===== src/rtl/uart_tx_arbiter.sv =====
`default_nettype none
// ---------------------------------------------------------------------------
// uart_tx_arbiter: round-robin sharing of one UART transmitter with CTS gating,
// start/busy handshake and busy-timeout detection. Optional burst grants are
// enabled by defining UART_TX_ARB_BURST_EN.
// Revision 1.0
// ---------------------------------------------------------------------------
module uart_tx_arbiter #(
  parameter int NUM_REQ      = 4,
  parameter int DATA_W       = 8,
  parameter int BUSY_TIMEOUT = 4096,
  parameter int MAX_BURST    = 16
) (
  input  logic                         clk50,
  input  logic                         reset,
  input  logic [NUM_REQ-1:0]           req_valid,
  input  logic [NUM_REQ*DATA_W-1:0]    req_data,
  input  logic [NUM_REQ-1:0]           req_burst,
  output logic [NUM_REQ-1:0]           req_ack,
  output logic                         tx_start,
  output logic [DATA_W-1:0]            tx_data,
  input  logic                         tx_busy,
  input  logic                         uart_cts,
  output logic                         uart_rts,
  output logic [$clog2(NUM_REQ)-1:0]   grant_id,
  output logic                         arb_busy,
  output logic                         timeout_err,
  input  logic                         err_clr
);

  localparam int IDX_W = $clog2(NUM_REQ);
  localparam int CNT_W = $clog2(BUSY_TIMEOUT);

  typedef enum logic [2:0] {
    IDLE      = 3'd0,
    LOAD      = 3'd1,
    START     = 3'd2,
    WAIT_BUSY = 3'd3,
    WAIT_DONE = 3'd4
  } state_t;

  state_t             state;
  logic [IDX_W-1:0]   ptr;
  logic [IDX_W-1:0]   sel;
  logic [CNT_W-1:0]   busy_cnt;
  logic               cts_meta;
  logic               cts_sync;
  logic               cts_ok;
  logic [IDX_W-1:0]   pick;
  logic               found;
  logic [IDX_W-1:0]   next_ptr;
  logic [DATA_W-1:0]  req_bytes [NUM_REQ];
  int                 idx;

  generate
    for (genvar g = 0; g < NUM_REQ; g++) begin : g_bytes
      assign req_bytes[g] = req_data[g*DATA_W +: DATA_W];
    end
  endgenerate

  assign cts_ok   = ~cts_sync;
  assign arb_busy = (state != IDLE);
  assign next_ptr = (sel == IDX_W'(NUM_REQ-1)) ? '0 : sel + 1'b1;

  // Scan from the highest offset down so the first valid index at or after ptr wins.
  always_comb begin
    pick  = '0;
    found = 1'b0;
    idx   = 0;
    for (int i = NUM_REQ-1; i >= 0; i--) begin
      idx = int'(ptr) + i;
      if (idx >= NUM_REQ) idx = idx - NUM_REQ;
      if (req_valid[IDX_W'(idx)]) begin
        pick  = IDX_W'(idx);
        found = 1'b1;
      end
    end
  end

`ifdef UART_TX_ARB_BURST_EN
  localparam int BURST_W = $clog2(MAX_BURST);
  logic [BURST_W-1:0] burst_cnt;
  logic               burst_go;
  assign burst_go = req_burst[sel] && req_valid[sel] && cts_ok &&
                    (burst_cnt < BURST_W'(MAX_BURST-1));
`else
  logic burst_unused;
  assign burst_unused = ^{req_burst, MAX_BURST > 1};
`endif

  always_ff @(posedge clk50 or negedge reset) begin
    if (!reset) begin
      state       <= IDLE;
      ptr         <= '0;
      sel         <= '0;
      busy_cnt    <= '0;
      tx_data     <= '0;
      req_ack     <= '0;
      tx_start    <= 1'b0;
      grant_id    <= '0;
      uart_rts    <= 1'b1;
      timeout_err <= 1'b0;
      cts_meta    <= 1'b1;
      cts_sync    <= 1'b1;
`ifdef UART_TX_ARB_BURST_EN
      burst_cnt   <= '0;
`endif
    end else begin
      cts_meta <= uart_cts;
      cts_sync <= cts_meta;
      uart_rts <= ~(|req_valid);
      req_ack  <= '0;
      tx_start <= 1'b0;
      // A timeout assigned later in this block overrides the clear.
      if (err_clr) timeout_err <= 1'b0;

      case (state)
        IDLE: begin
          if (found && cts_ok) begin
            sel     <= pick;
            tx_data <= req_bytes[pick];
            state   <= LOAD;
`ifdef UART_TX_ARB_BURST_EN
            burst_cnt <= '0;
`endif
          end
        end
        LOAD: begin
          req_ack  <= NUM_REQ'(1) << sel;
          grant_id <= sel;
          state    <= START;
        end
        START: begin
          tx_start <= 1'b1;
          busy_cnt <= '0;
          state    <= WAIT_BUSY;
        end
        WAIT_BUSY: begin
          if (tx_busy) begin
            state <= WAIT_DONE;
          end else if (busy_cnt == CNT_W'(BUSY_TIMEOUT-1)) begin
            timeout_err <= 1'b1;
            ptr         <= next_ptr;
            state       <= IDLE;
          end else begin
            busy_cnt <= busy_cnt + 1'b1;
          end
        end
        WAIT_DONE: begin
          if (!tx_busy) begin
`ifdef UART_TX_ARB_BURST_EN
            if (burst_go) begin
              burst_cnt <= burst_cnt + 1'b1;
              tx_data   <= req_bytes[sel];
              state     <= LOAD;
            end else begin
              ptr   <= next_ptr;
              state <= IDLE;
            end
`else
            ptr   <= next_ptr;
            state <= IDLE;
`endif
          end
        end
        default: state <= IDLE;
      endcase
    end
  end

endmodule
`default_nettype wire

===== config.mk =====
export PLATFORM = ihp-sg13g2
export DESIGN_NAME = uart_tx_arbiter
export DESIGN_NICKNAME = d
export VERILOG_FILES = /design/src/rtl/uart_tx_arbiter.sv
export SDC_FILE = /design/constraint.sdc
export NUM_CORES = 1
export LEC_CHECK = 0
export BUFFER_PORTS_ARGS = -buffer_cell sg13g2_buf_2
export CAP_MARGIN = 20
export CORE_MARGIN = 20
export CORE_UTILIZATION = 52
export DETAILED_ROUTE_END_ITERATION = 10
export PLACE_DENSITY = 0.81
export SETUP_SLACK_MARGIN = 0.3
export SLEW_MARGIN = 10
export SYNTH_ARGS = -nofsm -noshare
export SYNTH_HDL_FRONTEND = slang
export SYNTH_SLANG_ARGS = --single-unit

===== constraint.sdc =====
create_clock -name clk50 -period 1.4 [get_ports clk50]
set_input_delay 0 -clock clk50 [delete_from_list [all_inputs] [get_ports clk50]]
set_output_delay 0 -clock clk50 [all_outputs]
set_load 0.005 [all_outputs]

==> run_results.csv, run 1 <==
group,metric,value,unit
yosys,synth-compound-area-share,12.3,%
critical_path,cp.arrival,1310,ps
routing,via_count,1786,
timing,period_share,85.8,%
yosys,synth_warnings,1,
critical_path,critPathLaunchType,"register",
global_routing,grt_usage,6.14,%
pwr,total_power_divided_by_cell_area,792,mW/mm2
floorplan,chipWidth,123,um
timing,final_hold_viol_count,0,
yosys,synth_largest_area_cell,"sg13g2_dfrbpq_1",
critical_path,critPathKind,"register to register",
timing,max_slew_headroom_at_the_worst_pin,91.2,%
pwr,pwr-share-comb,31.2,%
yosys,yosys.area.top_type_share,52.6,%
yosys,mapped_nets,246,
global_routing,global_route_wire_length_before_repair,10300,um
clocking,ctsRootBufferMaster,"sg13g2_buf_4",
placed_design,port_buffers,58,
cells_and_area,nets,355,
routing,postRouteAntennaNets,0,
cells_and_area,seq_area,0.00188,mm2
global_routing,global_route.overflow_total,0,
routing,route.final.wire_length,7150,um
timing,setup_total_negative_slack,0,ps
routing,route.detailed.vias_per_inst,5.67,
yosys,synth_ff_type,"sg13g2_dfrbpq_1",
routing,drtPass1Iterations,4,
cells_and_area,area_of_the_multi_input_gates,0.00152,mm2
clocking,clock_net_sink_count,38,
timing,achievable-frequency,0.833,GHz
cells_and_area,fillCellCount,304,
timing,timing.final.ws_setup,199,ps
timing,rsz_0062_raised_after_global_routing,"yes",
global_routing,grt_start_max_net_pins,9,
floorplan,tapCellCount,0,
clocking,cts_buffer_depth,2,
pwr,power_switching,893,uW
critical_path,critPathRequiredTime,1500,ps
yosys,avg_synthesized_cell_area,17.6,um2
clocking,clock_latency,220,ps
floorplan,core-area,0.00652,mm2
cells_and_area,final_layout_size_suffix_gt1_share,33.3,%
yosys,synth-simple-area-share,18.5,%
floorplan,area_of_the_die,0.0150,mm2
pwr,int_pwr,2.78,mW
global_routing,grtUsagemetal3,8.27,%
yosys,ys_seq_elements,38,
routing,drt-wirelength-per-cell,22.7,um
timing,number_of_max_fanout_violations_in_the_final_report,0,
pwr,power_leakage,149,nW
worst_hold_path,worst_hold_path.num_cells,2,
cells_and_area,antenna_cells,0,
yosys,ys_types,31,
job,drv.max_cap_violation_count,0,
worst_hold_path,hp-class,"primary input to register",
placed_design,place_congestion,0.523,
timing,finalCriticalPeriod,1200,ps
yosys,synth.top_cells.by_area,"sg13g2_dfrbpq_1 (53%), sg13g2_mux2_1 (11%), sg13g2_o21ai_1 (5.4%)",
critical_path,critical_path_peak_fanout,8,
pwr,pwr-share-seq,54.5,%
placed_design,dp_hpwl,5210,um
yosys,combinational_family_with_the_most_area_after_synthesis,"simple AND/OR/NAND/NOR gates",
status,outcome,"finished, final reports clean",
routing,drt_iter0_drc,94,
floorplan,floorplan.die.height,123,um
cells_and_area,syn_to_final_growth,30.7,%
clocking,cts.clk_slew.worst_paths,40,ps
yosys,yosys-mux-area-fraction,10.8,%
global_routing,antenna_violations_before_repair,0,
cells_and_area,post_layout_nonfiller_instances,315,
floorplan,core.rowCount,21,
pwr,fin_total_pwr,3.67,mW
placed_design,pre_cts_ws,96.2,ps
pwr,switching_share,24.3,%
timing,worst-slew-pin-transition,220,ps
global_routing,vias_in_the_first_global_route,1686,
yosys,synthesis.instances,201,
placed_design,placed_cells_incl_taps,272,
timing,final-max-slew-violation-count,0,
yosys,synthesis.area,0.00354,mm2
critical_path,timing.critical_path.to_type,"register",
global_routing,global_route.usage.metal2,17.5,%
global_routing,grtUsagemetal4,0,%
clocking,number_of_buffers_inserted_during_clock_tree_synthesis,9,
pwr,peakVddDrop,0.0124,V
clocking,clock_tree_from_tritoncts,"built",
pwr,power.clock.fraction,14.3,%
timing,setup-violations-final,0,
routing,remaining_drc_errors,0,
critical_path,timing.reg2reg.worst_path_depth,7,
timing,worst_hold_slack,31.1,ps
floorplan,floorplan.initialDensity,54.4,%
clocking,h-tree-depth,3,
timing,fin_worst_skew,8.24,ps
floorplan,io_pins,63,
yosys,xor_xnor_cell_area_share_of_the_yosys_netlist,0.410,%
global_routing,global_route.peak_usage_layer,"Metal2",
yosys,register_area_share_after_synthesis,52.6,%
Yosys cell counts (2+ instances only):
| cell type | count |
|---|---|
| sg13g2_dfrbpq_1 | 38 |
| sg13g2_mux2_1 | 21 |
| sg13g2_o21ai_1 | 21 |
| sg13g2_nand2_1 | 20 |
| sg13g2_nor2_1 | 15 |
| sg13g2_a21oi_1 | 13 |
| sg13g2_inv_1 | 12 |
| sg13g2_nand2b_1 | 11 |
| sg13g2_a22oi_1 | 8 |
| sg13g2_nand3_1 | 7 |
| sg13g2_nor3_1 | 7 |
| sg13g2_and2_1 | 4 |
| sg13g2_buf_2 | 3 |
| sg13g2_and3_1 | 2 |
| sg13g2_nor2_2 | 2 |
| sg13g2_or2_1 | 2 |
worst paths after layout:
| path | start | endpoint | slack, ps |
|---|---|---|---|
| worst max register to register | ptr[1] | tx_data[2] | 200 |
| max in group asynchronous | reset | busy_cnt[3] | 560 |
| worst max-delay path | ptr[1] | tx_data[2] | 200 |
| worst min register to register | cts_meta | cts_sync | 200 |
| min in group asynchronous | reset | tx_data[7] | 320 |
| worst min-delay path | req_valid[3] | uart_rts | 30 |
timing repair:
action | in CTS | in global routing
gates resized for setup | 12 | 22
pin swaps | 3 | 12
endpoints found under the setup margin | 24 | 24
setup buffers | 8 | 15
hold buffers | 4 | 0
endpoints found under the hold margin | 5 | 0
area by class of cell:
type                       count  share of cell area [%]
sequential                    38                    40.6
multi-input combinational    143                    32.8
timing repair buffer         105                    21.2
clock buffer                  14                    3.61
inverter                      13                    1.57
clock inverter                 2                   0.235
power groups by stage:
stage	Sequential, mW	Combinational, mW	Clock [mW]
floorplan	2.00	0.660	0
global placement	2.01	0.911	0
detailed placement	2.02	0.930	0
CTS	2.00	1.03	0.535
global route	2.02	1.24	0.580
finish	2.00	1.14	0.523
metal layers:
layer / vias up / part of all wire, % / routed length [um]
Metal2: 803 / 59 / 4250
Metal1: 951 / - / -
Metal3: 32 / 38 / 2700
Metal5: - / 0 / 0
Metal4: 0 / 2.8 / 202
critical path, cell delays in order (launching register included):
cell and delay (ps):
sg13g2_dfrbpq_2 200, sg13g2_mux2_1 160, sg13g2_a221oi_1 170, sg13g2_buf_4 170, sg13g2_buf_8 100, sg13g2_mux2_1 160
sg13g2_a22oi_1 70, sg13g2_nand2_1 60
cell families (layout without fill, tap and decap cells):
| kind of cell | count (synthesis) | count (layout) |
|---|---|---|
| xor gates and xnor gates | 1 | 1 |
| buffers and inverters | 20 | 134 |
| DFF | 38 | 38 |
| and+or+nand+nor | 76 | 76 |
| AOI/OAI and AO/OA | 45 | 45 |
| muxes | 21 | 21 |
per-stage QoR:
stage                     utilization [%]  cell area [um2]
final                                71.1             4630
after global routing                 71.1             4630
after CTS                            68.4             4460
after detailed placement             63.0             4100
after global placement               63.0             4100
after floorplan                         -             3540
cells in the final DEF (no fill, tap or decap), drive strengths merged, types with 7 or more instances in the layout:
master and n:
dfrbpq 38, mux2 21, nor3 7, nand3 7, buf 115, a21oi 14
inv 15, nand2b 11, nor2 17, o21ai 21, nand2 20, a22oi 8
registers in the layout, summed over array words and instances (netlist names), 2 cells and up:
name / flops
ptr: 2
state: 3
sel: 2
busy_cnt: 12
grant_id: 2
req_ack: 4
tx_data: 8
Note: power is estimated with default switching activity, not from simulation.
==> run 2, diff against run 1 <==
--- a/config.mk
+++ b/config.mk
@@ -8,9 +8,9 @@
 export BUFFER_PORTS_ARGS = -buffer_cell sg13g2_buf_2
 export CAP_MARGIN = 20
 export CORE_MARGIN = 20
-export CORE_UTILIZATION = 52
+export CORE_UTILIZATION = 44
 export DETAILED_ROUTE_END_ITERATION = 10
-export PLACE_DENSITY = 0.81
+export PLACE_DENSITY = 0.7
 export SETUP_SLACK_MARGIN = 0.3
 export SLEW_MARGIN = 10
 export SYNTH_ARGS = -nofsm -noshare
==> run_results.csv, run 2 (same netlist as run 1, synthesis figures left out) <==
group,metric,value,unit
worst_hold_path,hp-class,"primary input to register",
routing,drt_iter0_drc,111,
pwr,power.clock.fraction,13.1,%
timing,setup_total_negative_slack,0,ps
pwr,int_pwr,2.74,mW
pwr,power_switching,892,uW
cells_and_area,post-route-util,59.6,%
pwr,total_power_divided_by_cell_area,785,mW/mm2
clocking,clock_latency,220,ps
placed_design,dpl_cell_area,0.00412,mm2
timing,max_slew_headroom_at_the_worst_pin,91.2,%
critical_path,critical_path_peak_fanout,6,
floorplan,core-area,0.00776,mm2
pwr,switching_share,24.6,%
timing,final_hold_viol_count,0,
pwr,power_leakage,224,nW
critical_path,timing.critical_path.to_type,"register",
floorplan,io_pins,63,
global_routing,global_route.overflow_total,0,
critical_path,worst_path_dominant_cell_family,"buffers and inverters",
critical_path,critPathKind,"register to register",
timing,number_of_max_fanout_violations_in_the_final_report,0,
critical_path,critPathRequiredTime,1510,ps
floorplan,tapCellCount,0,
critical_path,cp.arrival,1290,ps
routing,drt-wirelength-per-cell,23.6,um
global_routing,global_route_wire_length_before_repair,11500,um
pwr,peakVddDrop,0.00745,V
clocking,ctsRootBufferMaster,"sg13g2_buf_4",
placed_design,pre_cts_ws,101,ps
clocking,number_of_buffers_inserted_during_clock_tree_synthesis,9,
timing,timing.final.ws_setup,219,ps
critical_path,timing.critical_path.mode_cell,"sg13g2_buf_2",
clocking,cts.clk_slew.worst_paths,40,ps
critical_path,worstPathBufferInverterCount,4,
clocking,clock_tree_from_tritoncts,"built",
pwr,pwr-share-comb,32.3,%
cells_and_area,post_layout_nonfiller_instances,310,
cells_and_area,stdcell_area,0.00462,mm2
job,drv.max_cap_violation_count,0,
timing,fin_worst_skew,6.60,ps
timing,achievable-frequency,0.846,GHz
placed_design,place_congestion,0.536,
timing,setup-violations-final,0,
cells_and_area,layout.cells.most_common,"sg13g2_buf_2",
floorplan,area_of_the_die,0.0168,mm2
clocking,h-tree-depth,3,
placed_design,port_buffers,58,
global_routing,antenna_violations_before_repair,0,
critical_path,critical_path.max_stage_delay,200,ps
clocking,cts_buffer_depth,2,
timing,worst_hold_slack,26.1,ps
routing,route.final.wire_length,7300,um
pwr,pwr-share-seq,54.7,%
cells_and_area,largest_reg_flops,12,
critical_path,critPathSlowestCell,"sg13g2_dfrbpq_2",
pwr,fin_total_pwr,3.63,mW
timing,finalCriticalPeriod,1180,ps
cells_and_area,regMostFlops,"busy_cnt",
critical_path,critPathLaunchType,"register",
floorplan,floorplan.die.height,130,um
status,outcome,"finished, final reports clean",
floorplan,chipWidth,130,um
timing,rsz_0062_raised_after_global_routing,"yes",
placed_design,dp_hpwl,5390,um
routing,route.detailed.vias_per_inst,5.64,
global_routing,grt_usage,6.07,%
clocking,clock_net_sink_count,38,
cells_and_area,nets,355,
routing,remaining_drc_errors,0,
routing,via_count,1748,
floorplan,floorplan.initialDensity,45.6,%
global_routing,vias_in_the_first_global_route,1810,
critical_path,path_cells,"buf_1, a21o_1, a221oi_1, buf_2, buf_2, buf_2, mux2_1, nand2b_1, nand2_1",
routing,drtPass1Iterations,4,
floorplan,core.rowCount,23,
timing,worst-slew-pin-transition,221,ps
cells_and_area,syn_to_final_growth,30.6,%
cells_and_area,antenna_cells,0,
routing,postRouteAntennaNets,0,
global_routing,grt_start_max_net_pins,9,
cells_and_area,mostFrequentLayoutCells,"sg13g2_buf_2 (71), sg13g2_dfrbpq_1 (33), sg13g2_buf_1 (25), sg13g2_o21ai_1 (21), sg13g2_mux2_1 (21)",
cells_and_area,largest_registers,"busy_cnt x12, tx_data x8, req_ack x4",
timing,final-max-slew-violation-count,0,
timing,period_share,84.4,%
placed_design,placed_cells_incl_taps,274,
cells_and_area,final_layout_size_suffix_gt1_share,34.2,%
[run 2: path summary, 6_finish.rpt]
check	end	start	depth (start not counted)	slack, ps
worst max-delay path	tx_data[1]	ptr[1]	9	220
worst min-delay path	uart_rts	req_valid[3]	2	30
worst max register to register	tx_data[1]	ptr[1]	9	220
worst min register to register	cts_sync	cts_meta	0	190
max in group asynchronous	tx_data[2]	reset	3	740
min in group asynchronous	req_ack[0]	reset	2	380
[run 2: per-layer routing]
layer   up-vias  routed length (um)  global-route usage [%]
Metal5        -                   0                       0
Metal4        0                  89                       0
Metal3       18                2960                    8.79
Metal2      784                4250                    16.5
Metal1      946                   -                       -
[run 2: final cells by class]
| type | count | area (um2) |
|---|---|---|
| flip-flops and latches | 38 | 1870 |
| repair buffers | 105 | 1010 |
| clock buffers | 9 | 131 |
| multi-input cells | 143 | 1530 |
| clock inverters | 2 | 10.9 |
| inverters | 13 | 72.6 |
| fillers | 423 | 3140 |
[run 2: what timing repair did]
| item | 4_1_cts | 5_1_grt |
|---|---|---|
| setup buffers | 14 | 7 |
| hold buffers | 3 | 1 |
| hold endpoints to repair | 3 | 2 |
| resized for setup | 16 | 21 |
| pin swaps | 4 | 18 |
| setup endpoints to repair | 22 | 24 |
[run 2: power by group through the flow]
| stage | clock network, mW | registers (mW) | logic, mW |
|---|---|---|---|
| after global routing | 0.528 | 2.01 | 1.29 |
| after floorplan | 0 | 2.00 | 0.660 |
| after detailed placement | 0 | 2.01 | 0.947 |
| after global placement | 0 | 2.00 | 0.926 |
| final | 0.474 | 1.99 | 1.17 |
| after CTS | 0.488 | 1.99 | 1.05 |
==> run 3, diff against run 2 <==
--- a/config.mk
+++ b/config.mk
@@ -10,7 +10,7 @@
 export CORE_MARGIN = 20
 export CORE_UTILIZATION = 44
 export DETAILED_ROUTE_END_ITERATION = 10
-export PLACE_DENSITY = 0.7
+export PLACE_DENSITY = 0.73
 export SETUP_SLACK_MARGIN = 0.3
 export SLEW_MARGIN = 10
 export SYNTH_ARGS = -nofsm -noshare
==> constraint.sdc (replaced) <==
create_clock -name clk50 -period 1 [get_ports clk50]
set_input_delay 0 -clock clk50 [delete_from_list [all_inputs] [get_ports clk50]]
set_output_delay 0 -clock clk50 [all_outputs]
set_load 0.005 [all_outputs]
==> run_results.csv, run 3 (same netlist as run 1, synthesis figures left out) <==
group,metric,value,unit
status,outcome,"finished, violations left",
status,failed_checks,"negative setup slack",
placed_design,placed_cells_incl_taps,304,
cells_and_area,nets,382,
critical_path,critPathLaunchType,"register",
timing,timing.final.ws_setup,-198,ps
clocking,ctsRootBufferMaster,"sg13g2_buf_4",
critical_path,path_cells,"mux2_1, a221oi_1, buf_2, buf_2, mux2_1, a22oi_1, nand2_1",
routing,route.detailed.vias_per_inst,5.28,
placed_design,port_buffers,58,
timing,rsz_0062_raised_after_global_routing,"yes",
cells_and_area,syn_to_final_growth,42.0,%
cells_and_area,layout.cells.most_common,"sg13g2_buf_2",
cells_and_area,largest_registers,"busy_cnt x12, tx_data x8, req_ack x4",
clocking,clock_net_sink_count,38,
floorplan,io_pins,63,
timing,period_share,120,%
cells_and_area,regMostFlops,"busy_cnt",
timing,final_hold_viol_count,0,
critical_path,critPathKind,"register to register",
cells_and_area,antenna_cells,0,
critical_path,critical_path.max_stage_delay,200,ps
floorplan,core.rowCount,23,
pwr,fin_total_pwr,5.47,mW
clocking,clock_tree_from_tritoncts,"built",
critical_path,timing.critical_path.to_type,"register",
job,drv.max_cap_violation_count,0,
floorplan,floorplan.die.height,130,um
critical_path,critical_path_peak_fanout,6,
routing,drtPass1Iterations,4,
global_routing,vias_in_the_first_global_route,1888,
clocking,h-tree-depth,3,
routing,postRouteAntennaNets,0,
floorplan,tapCellCount,0,
clocking,cts_buffer_depth,2,
floorplan,floorplan.initialDensity,45.6,%
floorplan,chipWidth,130,um
routing,remaining_drc_errors,0,
floorplan,area_of_the_die,0.0168,mm2
routing,via_count,1807,
clocking,number_of_buffers_inserted_during_clock_tree_synthesis,9,
timing,achievable-frequency,0.834,GHz
global_routing,grt_start_max_net_pins,9,
clocking,clock_latency,230,ps
critical_path,critPathSlowestCell,"sg13g2_dfrbpq_2",
cells_and_area,final_layout_size_suffix_gt1_share,37.7,%
placed_design,place_congestion,0.540,
critical_path,critPathRequiredTime,1120,ps
timing,fin_worst_skew,10.9,ps
timing,number_of_max_fanout_violations_in_the_final_report,0,
global_routing,antenna_violations_before_repair,0,
timing,worst-slew-pin-transition,211,ps
timing,final-max-slew-violation-count,0,
timing,setup-violations-final,23,
timing,finalCriticalPeriod,1200,ps
global_routing,global_route_wire_length_before_repair,11800,um
cells_and_area,post_layout_nonfiller_instances,342,
clocking,cts.clk_slew.worst_paths,50,ps
floorplan,core-area,0.00776,mm2
routing,drt_iter0_drc,92,
pwr,total_power_divided_by_cell_area,1090,mW/mm2
routing,drt-wirelength-per-cell,22.3,um
timing,max_slew_headroom_at_the_worst_pin,91.6,%
critical_path,cp.arrival,1320,ps
pwr,power_leakage,205,nW
routing,route.final.wire_length,7630,um
cells_and_area,largest_reg_flops,12,
pwr,peakVddDrop,0.00622,V
worst_hold_path,hp-class,"primary input to register",
placed_design,dp_hpwl,5650,um
global_routing,global_route.overflow_total,0,
cells_and_area,mostFrequentLayoutCells,"sg13g2_buf_2 (68), sg13g2_buf_1 (56), sg13g2_dfrbpq_1 (31), sg13g2_o21ai_1 (21), sg13g2_mux2_1 (21)",
global_routing,grt_usage,6.29,%
## run 3: worst paths after layout
path	start	endpoint	slack [ps]	cells after the start
min in group asynchronous	reset	tx_data[3]	370	2
worst max-delay path	ptr[1]	tx_data[3]	-200	7
worst max register to register	ptr[1]	tx_data[3]	-200	7
max in group asynchronous	reset	busy_cnt[0]	340	3
worst min-delay path	req_data[25]	tx_data[1]	40	4
worst min register to register	cts_meta	cts_sync	200	0
## run 3: timing repair
item,in CTS,in global routing
endpoints found under the hold margin,4,0
endpoints found under the setup margin,35,35
setup buffers,10,8
hold buffers,4,0
pin swaps,19,12
resized for setup,23,14
gates cloned,0,0
## run 3: worst max-delay path, delay by kind of cell (launching register included)
family                 cells  cell delay (ps)
and+or+nand+nor            1               70
muxes                      2              320
AOI/OAI and AO/OA          2              240
buffers and inverters      2              260
DFF                        1              200
## run 3: metal layers
| layer | vias to the layer above | wire length, um | part of all wire (%) | global-route usage [%] |
|---|---|---|---|---|
| Metal2 | 775 | 4580 | 60 | 17.1 |
| Metal1 | 1008 | - | - | - |
| Metal5 | - | 0 | 0 | 0 |
| Metal3 | 24 | 2920 | 38 | 9.04 |
| Metal4 | 0 | 130 | 1.7 | 0.0831 |
## run 3: layout make-up
class                      count  area [um2]
clock inverter                 2        10.9
timing repair buffer         132        1280
fill                         395        2730
clock buffer                  14         167
sequential                    38        1870
multi-input combinational    143        1620
inverter                      13        79.8
## run 3: stage by stage
stage               area, um2  setup TNS, ps  hold slack, ps  utilization, %  worst slack, ps
floorplan                3630          -1130            50.8               -             -125
global placement         4450          -1320             110            57.3             -145
detailed placement       4450          -1750             111            57.3             -198
CTS                      4880          -1590            31.9            62.9             -181
global route             5030          -3430            22.9            64.8             -239
finish                   5030          -2040            40.3            64.8             -198
## run 3: power breakdown
| part | total [mW] | switching (mW) | internal [mW] |
|---|---|---|---|
| clock | 0.752 | 0.361 | 0.391 |
| sequential | 2.80 | 0.164 | 2.63 |
| combinational | 1.92 | 0.873 | 1.05 |
